File: src/rtl/ccd_sync_pkg.sv
// Shared constants and helpers for the multi-channel synchronizer/filter.
// Parameter limits are checked against these at elaboration.
package ccd_sync_pkg;

  localparam int WIDTH_MAX         = 256;
  localparam int SYNC_STAGES_MIN   = 2;
  localparam int SYNC_STAGES_MAX   = 10;
  localparam int FILTER_CYCLES_MAX = 1023;

  // Ceiling log2; clog2(1) = 0, clog2(5) = 3.
  function automatic int clog2(input int v);
    int r;
    r = 0;
    for (int i = 0; i < 31; i++) begin
      if ((1 << i) < v) r = i + 1;
    end
    return r;
  endfunction

endpackage

File: src/rtl/ccd_sync_filter_chan.sv
// One channel: synchronizer chain, stability filter and edge pulses.
// The first chain flop is the metastability-catching stage.
module ccd_sync_filter_chan
  import ccd_sync_pkg::*;
#(
  parameter int   SYNC_STAGES   = 3,
  parameter int   FILTER_CYCLES = 4,
  parameter logic RESET_VALUE   = 1'b0
) (
  input  logic clock_in,
  input  logic reset_in,
  input  logic async_in,
  output logic level_out,
  output logic rise_out,
  output logic fall_out,
  output logic edge_next_out
);

  (* ASYNC_REG = "TRUE" *) logic meta_q;
  logic [SYNC_STAGES-2:0] tail_q;
  logic [SYNC_STAGES-2:0] tail_d;
  logic                   sync;
  logic                   level_q;
  logic                   level_d;
  logic                   rise_q;
  logic                   rise_d;
  logic                   fall_q;
  logic                   fall_d;

  // Pure shift of the chain; nothing sits between the flops.
  always_comb begin
    tail_d    = tail_q << 1;
    tail_d[0] = meta_q;
  end

  // Synchronizer flops, loaded with the reset level.
  always_ff @(posedge clock_in or posedge reset_in) begin
    if (reset_in) begin
      meta_q <= RESET_VALUE;
      tail_q <= {(SYNC_STAGES-1){RESET_VALUE}};
    end else begin
      meta_q <= async_in;
      tail_q <= tail_d;
    end
  end

  assign sync = tail_q[SYNC_STAGES-2];

  generate
    if (FILTER_CYCLES == 0) begin : g_bypass
      // No filtering: follow the synchronized level every edge.
      always_comb level_d = sync;
    end else begin : g_filter
      localparam int CW = clog2(FILTER_CYCLES + 1);
      localparam logic [CW-1:0] LAST = CW'(FILTER_CYCLES - 1);
      logic [CW-1:0] cnt_q;
      logic [CW-1:0] cnt_d;

      // Accept a new level only after it has held long enough.
      always_comb begin
        cnt_d   = '0;
        level_d = level_q;
        if (sync != level_q) begin
          if (cnt_q == LAST) level_d = sync;
          else               cnt_d   = cnt_q + CW'(1);
        end
      end

      // Stability counter; cleared on reset or when levels agree.
      always_ff @(posedge clock_in or posedge reset_in) begin
        if (reset_in) cnt_q <= '0;
        else          cnt_q <= cnt_d;
      end
    end
  endgenerate

  // Edge detect on the accepted level, registered with it.
  always_comb begin
    rise_d = level_d & ~level_q;
    fall_d = ~level_d & level_q;
  end

  // Filtered level and edge pulse registers.
  always_ff @(posedge clock_in or posedge reset_in) begin
    if (reset_in) begin
      level_q <= RESET_VALUE;
      rise_q  <= 1'b0;
      fall_q  <= 1'b0;
    end else begin
      level_q <= level_d;
      rise_q  <= rise_d;
      fall_q  <= fall_d;
    end
  end

  assign level_out     = level_q;
  assign rise_out      = rise_q;
  assign fall_out      = fall_q;
  assign edge_next_out = rise_d | fall_d;

endmodule

File: src/rtl/ccd_sync_filter.sv
// Multi-channel level synchronizer with deglitch filter and edge pulses.
// Channels are independent; change_out flags any edge in a cycle.
module ccd_sync_filter
  import ccd_sync_pkg::*;
#(
  parameter int               WIDTH         = 1,
  parameter int               SYNC_STAGES   = 3,
  parameter int               FILTER_CYCLES = 4,
  parameter logic [WIDTH-1:0] RESET_VALUE   = '0
) (
  input  logic             clock_in,
  input  logic             reset_in,
  input  logic [WIDTH-1:0] input_in,
  output logic [WIDTH-1:0] output_out,
  output logic [WIDTH-1:0] rise_out,
  output logic [WIDTH-1:0] fall_out,
  output logic             change_out
);

  logic [WIDTH-1:0] edge_next;
  logic             change_q;
  logic             change_d;

  generate
    if (WIDTH < 1 || WIDTH > WIDTH_MAX) begin : g_bad_width
      $error("ccd_sync_filter: WIDTH out of range");
    end
    if (SYNC_STAGES < SYNC_STAGES_MIN ||
        SYNC_STAGES > SYNC_STAGES_MAX) begin : g_bad_sync
      $error("ccd_sync_filter: SYNC_STAGES out of range");
    end
    if (FILTER_CYCLES < 0 ||
        FILTER_CYCLES > FILTER_CYCLES_MAX) begin : g_bad_filt
      $error("ccd_sync_filter: FILTER_CYCLES out of range");
    end

    for (genvar i = 0; i < WIDTH; i++) begin : g_chan
      ccd_sync_filter_chan #(
        .SYNC_STAGES   (SYNC_STAGES),
        .FILTER_CYCLES (FILTER_CYCLES),
        .RESET_VALUE   (RESET_VALUE[i])
      ) u_chan (
        .clock_in      (clock_in),
        .reset_in      (reset_in),
        .async_in      (input_in[i]),
        .level_out     (output_out[i]),
        .rise_out      (rise_out[i]),
        .fall_out      (fall_out[i]),
        .edge_next_out (edge_next[i])
      );
    end
  endgenerate

  // Any channel edge next cycle raises change in step with the pulses.
  always_comb change_d = |edge_next;

  // Change flag register.
  always_ff @(posedge clock_in or posedge reset_in) begin
    if (reset_in) change_q <= 1'b0;
    else          change_q <= change_d;
  end

  assign change_out = change_q;

endmodule

File: config.mk
export PLATFORM = asap7
export DESIGN_NAME = ccd_sync_filter
export DESIGN_NICKNAME = d
export VERILOG_FILES = /design/src/rtl/ccd_sync_pkg.sv /design/src/rtl/ccd_sync_filter_chan.sv /design/src/rtl/ccd_sync_filter.sv
export SDC_FILE = /design/constraint.sdc
export NUM_CORES = 1
export LEC_CHECK = 0
export BUFFER_PORTS_ARGS = -buffer_cell BUFx2_ASAP7_75t_R
export CORE_MARGIN = 1.2
export CORE_UTILIZATION = 32
export CORNER = WC
export CTS_CLUSTER_DIAMETER = 30
export DETAILED_ROUTE_END_ITERATION = 12
export MAX_ROUTING_LAYER = M5
export SYNTH_ARGS = -nofsm -noshare
export SYNTH_HDL_FRONTEND = slang
export SYNTH_SLANG_ARGS = --single-unit
File: constraint.sdc
# times in ps, capacitances in fF
create_clock -name clock_in -period 280 [get_ports clock_in]
set_input_delay 42 -clock clock_in [delete_from_list [all_inputs] [get_ports clock_in]]
set_output_delay 42 -clock clock_in [all_outputs]
set_load 2 [all_outputs]
==> results.py, run 1 <==
metrics = {
    "status": {
        "status": "completed",
    },
    "floorplanning": {
        "pin_count": 7,
        "initial_core_util_pct": 33.6,
        "die_area_sq_um": 43.6,
        "die_y_microns": 6.60,
        "core_area_sq_um": 16.8,
        "die_width_microns": 6.60,
        "rows": 15,
    },
    "timing": {
        "fin_skew_ps": 3.24,
        "fin_crit_ps": 264,
        "whs_ps": 8.94,
        "worst_slack_ps": 16.0,
        "maxSlewViolCount": 0,
        "setup_tns_ps": 0,
        "timing.fmax_mhz": 3790,
        "hold_viol_final": 0,
        "setup_violations": 0,
        "rsz0062_at_grt": "false",
        "worst_slew_pin_slew_ps": 130,
        "finalCritPeriodShare_pct": 94.3,
        "slew_headroom_pct": 59.5,
    },
    "power_and_ir_drop": {
        "leakage_nw": 58.1,
        "pwr_density_cell_mw_per_mm2": 11400,
        "p_total_mw": 0.0865,
        "worst_ir_drop_vdd_mv": 2.69,
    },
    "setup_path": {
        "start_kind": "flip-flop",
        "reg2reg_from": "g_chan[0].u_chan.level_out",
        "slowest_stage": "DFFASRHQNx1",
        "crit_fanout": 3,
        "critPathCaptureType": "primary output",
        "worstPathBufferInverterCount": 2,
        "r2r_end": "g_chan[0].u_chan.g_filter.cnt_q[2]",
        "cpPeakStageDelay_ps": 96,
        "r2r_slack_ps": 18,
        "path_delay_family": "flip-flops",
        "crit_type": "flip-flop to primary output",
        "path_cells": "INVx1, BUFx2",
        "worstRegToRegCells": 3,
        "cp.required_ps": 238,
        "crit_arrival_ps": 222,
    },
    "synth": {
        "yosys_warnings": 1,
        "ys_ff_latch": 10,
        "synth_xor_xnor_area_share_pct": 5.67,
        "ys_types": 14,
        "synth_comb_area_leader": "simple AND/OR/NAND/NOR gates",
        "synth_top_area_share_pct": 67.0,
        "synth_top_area_cell": "DFFASRHQNx1",
        "syn_area_sq_um": 5.66,
        "synthTopCellsByArea": "DFFASRHQNx1 (67%), INVx1 (7.0%), XOR2x2 (5.7%)",
        "syn_area_per_cell_sq_um": 0.171,
        "synth_seq_area_share_pct": 67.0,
        "synth_compound_area_share_pct": 5.41,
        "yosys.area_share.adder_pct": 0,
        "synthCells": 33,
        "synthSimpleGateAreaFrac_pct": 11.6,
    },
    "detailed_routing": {
        "drtPass1Iterations": 2,
        "wl_m4_microns": 8,
        "dr_total_vias": 316,
        "drc": 0,
        "wl_m3_microns": 29,
        "top_layer": "M5",
        "wl_per_cell_microns": 0.878,
        "ant_nets": 0,
        "routed_via_density": 3.85,
        "m2_length_microns": 30,
        "drtIter0Drc": 1,
        "routed_wl_microns": 72,
    },
    "final_layout": {
        "nFillCells": 94,
        "stdcell_area_sq_um": 7.58,
        "final_common_cell": "BUFx2",
        "utilization_pct": 45.0,
        "final_nets": 57,
        "areaGrowthSynthToFinish_pct": 34.0,
        "drive_above_1_share_pct": 34.6,
        "fin_cells": 82,
        "n_antenna_cell": 0,
        "layout_common_cells": "BUFx2 (11), DFFASRHQNx1 (10), TIEHIx1 (10), INVx1 (9)",
    },
    "min_path": {
        "worstHoldEndpoint": "g_chan[0].u_chan.meta_q",
        "whs_path_depth": 2,
        "min_from": "input_in",
        "holdCritPathClass": "input pin to flip-flop",
    },
    "place": {
        "gp_congestion": 0.453,
        "hpwl_microns": 53.4,
        "placed_area_sq_um": 7.22,
        "io_buffer_count": 6,
        "dpl_worst_slack_ps": 25.7,
        "dp.cells": 77,
    },
    "clocking": {
        "htreeDepth": 1,
        "cts_num_sinks": 10,
        "cts_tree": "done",
        "path_clk_slew_ps": 28,
        "cts_buffer_depth": 2,
        "clkLatencyLatePin_ps": 57,
        "numCtsBuffers": 3,
        "clockRootBuffer": "BUFx2",
    },
    "grt": {
        "grt_util_all_layers_pct": 3.14,
        "grt_pass1_wl_microns": 118,
        "grt_pass1_vias": 292,
        "grt_max_degree": 11,
        "grt_overflow": 0,
    },
    "run": {
        "drv_cap": 0,
    },
}
-- Yosys cell counts --
| cell type | number |
|---|---|
| DFFASRHQNx1 | 10 |
| INVx1 | 9 |
| AND2x2 | 2 |
| BUFx6f | 1 |
| TIEHIx1 | 1 |
| AND4x2 | 1 |
| OA211x2 | 1 |
| AND3x1 | 1 |
| AO21x1 | 1 |
| NOR2x1 | 1 |
| AND4x1 | 1 |
| OA21x2 | 1 |
| NAND2x1 | 1 |
| XOR2x2 | 2 |
-- metal layers --
layer / GRT usage [%] / up-vias
M6: - / 0
M7: - / -
M4: 1.67 / 7
M5: 2.12 / 0
M1: - / 125
M3: 3.60 / 14
M2: 4.82 / 170
-- cell type report --
type | count | area, sq um | area share, %
inverters | 9 | 0.394 | 5.19
flip-flops and latches | 10 | 3.79 | 50.0
well taps | 30 | 0.875 | 11.5
repair buffers | 8 | 0.583 | 7.69
tie cells | 10 | 0.437 | 5.77
clock buffers | 3 | 0.219 | 2.88
multi-input cells | 12 | 1.28 | 16.9
-- registers in the layout, indices dropped and copies added (netlist names) --
signal	flops
g_chan.u_chan.rise_out	1
g_chan.u_chan.g_filter.cnt_q	3
g_chan.u_chan.level_out	1
change_out	1
g_chan.u_chan.tail_q	2
g_chan.u_chan.meta_q	1
g_chan.u_chan.fall_out	1
-- logic make-up (layout without fill, tap and decap cells) --
group                  after synthesis  in the layout
other                                1             10
flip-flops                          10             10
buffers and inverters               10             20
AND/OR/NAND/NOR                      7              7
AO/OA/AOI/OAI                        3              3
XOR/XNOR                             2              2
-- worst max path at each step --
stage | from | cells after the start | slack, ps | end
floorplan | g_chan[0].u_chan.level_out | 3 | 25 | g_chan[0].u_chan.g_filter.cnt_q[2]
global placement | g_chan[0].u_chan.g_filter.cnt_q[0] | 3 | 27 | g_chan[0].u_chan.level_out
detailed placement | g_chan[0].u_chan.g_filter.cnt_q[0] | 3 | 26 | g_chan[0].u_chan.level_out
CTS | g_chan[0].u_chan.level_out | 2 | 15 | output_out
global route | g_chan[0].u_chan.level_out | 2 | 4 | output_out
finish | g_chan[0].u_chan.level_out | 2 | 16 | output_out
-- power breakdown --
| group | total (mW) | switching [mW] | internal (mW) |
|---|---|---|---|
| Combinational | 0.0294 | 0.0124 | 0.0171 |
| Clock | 0.0190 | 0.0104 | 0.00856 |
| Sequential | 0.0381 | 0.00453 | 0.0335 |
| Total | 0.0865 | 0.0273 | 0.0592 |
-- what timing repair did --
item / CTS / global route
setup endpoints to repair: 1 / 0
hold endpoints to repair: 1 / 0
hold buffers: 1 / 0
setup buffers: 1 / 0
resized for setup: 0 / 0
No activity file was read; power rests on OpenSTA's default activity.
==> inputs of run 2 (changes only) <==
--- a/config.mk
+++ b/config.mk
@@ -5,6 +5,7 @@
 export SDC_FILE = /design/constraint.sdc
 export NUM_CORES = 1
 export LEC_CHECK = 0
+export ABC_AREA = 1
 export BUFFER_PORTS_ARGS = -buffer_cell BUFx2_ASAP7_75t_R
 export CORE_MARGIN = 1.2
 export CORE_UTILIZATION = 32
==> results.py, run 2 <==
metrics = {
    "synth": {
        "synthFlopType": "DFFASRHQNx1",
        "synthArstFlopShare_pct": 100,
        "syn_area_per_cell_sq_um": 0.163,
        "synth_top_area_cell": "DFFASRHQNx1",
        "yosys_warnings": 1,
        "synthCells": 38,
        "syn_area_sq_um": 6.20,
        "ys_types": 13,
        "synthTopCellsByArea": "DFFASRHQNx1 (61%), NOR2x1 (7.1%), INVx1 (6.4%)",
        "synthTopCellsByCount": "DFFASRHQNx1 (10), INVx1 (9), NOR2x1 (5), NAND2x1 (4), INVx2 (2)",
        "yosysMostFrequentCell": "DFFASRHQNx1",
        "synth_seq_area_share_pct": 61.2,
        "synth_top_area_share_pct": 61.2,
        "ys_ff_latch": 10,
    },
    "timing": {
        "finalCritPeriodShare_pct": 94.3,
        "worst_slack_ps": 15.9,
        "fin_skew_ps": 3.77,
        "hold_viol_final": 0,
        "slew_headroom_pct": 58.7,
        "timing.fmax_mhz": 3790,
        "maxSlewViolCount": 0,
        "setup_violations": 0,
        "rsz0062_at_grt": "false",
        "worst_slew_pin_slew_ps": 132,
        "setup_tns_ps": 0,
        "fin_crit_ps": 264,
    },
    "grt": {
        "grt_max_degree": 11,
        "grt_pass1_vias": 357,
        "grt_util_all_layers_pct": 3.55,
        "grt_overflow": 0,
        "grt_pass1_wl_microns": 143,
    },
    "detailed_routing": {
        "routed_wl_microns": 79,
        "drc": 0,
        "routed_via_density": 3.81,
        "ant_nets": 0,
        "drtIter0Drc": 1,
        "dr_total_vias": 335,
        "wl_per_cell_microns": 0.898,
        "drtPass1Iterations": 2,
    },
    "power_and_ir_drop": {
        "pwr-share-seq_pct": 43.3,
        "power.share.combinational_pct": 35.7,
        "leakage_nw": 61.8,
        "power_frac_clock_pct": 21.0,
        "worst_ir_drop_vdd_mv": 3.34,
        "power.internal_mw": 0.0545,
        "pwr_density_cell_mw_per_mm2": 10800,
        "p_sw_mw": 0.0348,
        "swShare_pct": 38.9,
    },
    "final_layout": {
        "regMostFlops": "g_chan.u_chan.g_filter.cnt_q",
        "drive_above_1_share_pct": 27.6,
        "largest_register_ffs": 3,
        "areaGrowthSynthToFinish_pct": 33.4,
        "final_common_cell": "BUFx2",
        "final_nets": 63,
        "nFillCells": 90,
        "layout_common_cells": "BUFx2 (11), DFFASRHQNx1 (10), TIEHIx1 (10), INVx1 (9), NOR2x1 (5)",
        "top_regs": "g_chan.u_chan.g_filter.cnt_q x3, g_chan.u_chan.tail_q x2",
        "n_antenna_cell": 0,
    },
    "setup_path": {
        "crit_arrival_ps": 222,
        "crit_type": "flip-flop to primary output",
        "cp.required_ps": 238,
        "crit_fanout": 3,
        "start_kind": "flip-flop",
        "critPathCaptureType": "primary output",
    },
    "run": {
        "drv_cap": 0,
    },
    "place": {
        "gp_congestion": 0.448,
        "hpwl_microns": 64.8,
        "io_buffer_count": 6,
        "dpl_worst_slack_ps": 45.2,
    },
    "floorplanning": {
        "core_area_sq_um": 17.5,
        "pin_count": 7,
        "die_area_sq_um": 46.2,
        "die_width_microns": 6.80,
        "initial_core_util_pct": 35.4,
        "die_y_microns": 6.80,
        "rows": 15,
    },
    "clocking": {
        "htreeDepth": 1,
        "numCtsBuffers": 3,
        "clkLatencyLatePin_ps": 56,
        "cts_buffer_depth": 2,
        "cts_num_sinks": 10,
        "path_clk_slew_ps": 28,
        "clockRootBuffer": "BUFx2",
        "cts_tree": "done",
    },
    "status": {
        "status": "completed",
    },
    "min_path": {
        "holdCritPathClass": "input pin to flip-flop",
    },
}
==> run 2: cell count changes after synthesis, moves of 2 or more <==
cell     change
AND2x2       -2
NOR2x1       +4
NAND2x1      +3
XOR2x2       -2
INVx2        +2
==> run 2: what timing repair did <==
item                       CTS  global route
hold endpoints to repair     1             0
hold buffers                 1             0
setup endpoints to repair    1             0
setup buffers                1             0
gates resized for setup      0             0
==> run 2: worst max-delay path: stages, from the launching register on <==
cell	delay, ps
DFFASRHQNx1	101
INVx2	28
BUFx2	37
==> run 2: cell type report <==
cell class | count | area [sq um] | area share, %
sequential | 10 | 3.79 | 45.9
multi-input combinational | 16 | 1.85 | 22.4
tap | 30 | 0.875 | 10.6
timing repair buffer | 8 | 0.583 | 7.05
inverter | 11 | 0.510 | 6.17
tie | 10 | 0.437 | 5.29
clock buffer | 3 | 0.219 | 2.65
==> run 2: logic make-up after synthesis <==
logic type	after synthesis	share of synthesized area, %
simple gates	13	22.6
buf+inv	11	8.24
compound gates	1	1.88
xor+xnor	2	5.41
other cells	1	0.706
flops	10	61.2
==> run 2: path summary, 6_finish.rpt <==
check	to	slack, ps	cells past startpoint	start
setup reg to reg	g_chan[0].u_chan.g_filter.cnt_q[1]	30	3	g_chan[0].u_chan.level_out
hold / removal	g_chan[0].u_chan.meta_q	9	2	input_in
min in group asynchronous	g_chan[0].u_chan.level_out	13	2	reset_in
max in group asynchronous	g_chan[0].u_chan.g_filter.cnt_q[1]	235	2	reset_in
hold reg to reg	g_chan[0].u_chan.tail_q[0]	69	1	g_chan[0].u_chan.meta_q
setup / recovery	output_out	16	2	g_chan[0].u_chan.level_out
==> run 2: metal layers <==
layer / up-vias / GRT usage [%] / wire [microns]
M1: 133 / - / -
M2: 186 / 5.21 / 28
M3: 10 / 5.10 / 39
M4: 6 / 1.43 / 7
M5: 0 / 1.76 / 3
M6: 0 / - / 0
M7: - / - / 0
==> run 2: power groups by stage <==
stage | sequential [mW] | combinational (mW) | clock, mW
after floorplan | 0.0398 | 0.0246 | 0
after CTS | 0.0387 | 0.0323 | 0.0190
final | 0.0387 | 0.0319 | 0.0188
after global routing | 0.0391 | 0.0345 | 0.0202
after global placement | 0.0403 | 0.0291 | 0
after detailed placement | 0.0405 | 0.0293 | 0
==> run 2: through the flow <==
step | utilization, % | cell area, sq um | power (mW) | hold slack [ps] | cells
CTS | 47.3 | 8.27 | 0.0900 | 9.19 | 88
floorplan | - | 6.59 | 0.0644 | 23.1 | 47
global route | 47.3 | 8.27 | 0.0937 | 6.60 | 88
finish | 47.3 | 8.27 | 0.0893 | 9.45 | 88
global placement | 45.2 | 7.90 | 0.0694 | 48.9 | 83
detailed placement | 45.2 | 7.90 | 0.0698 | 48.9 | 83
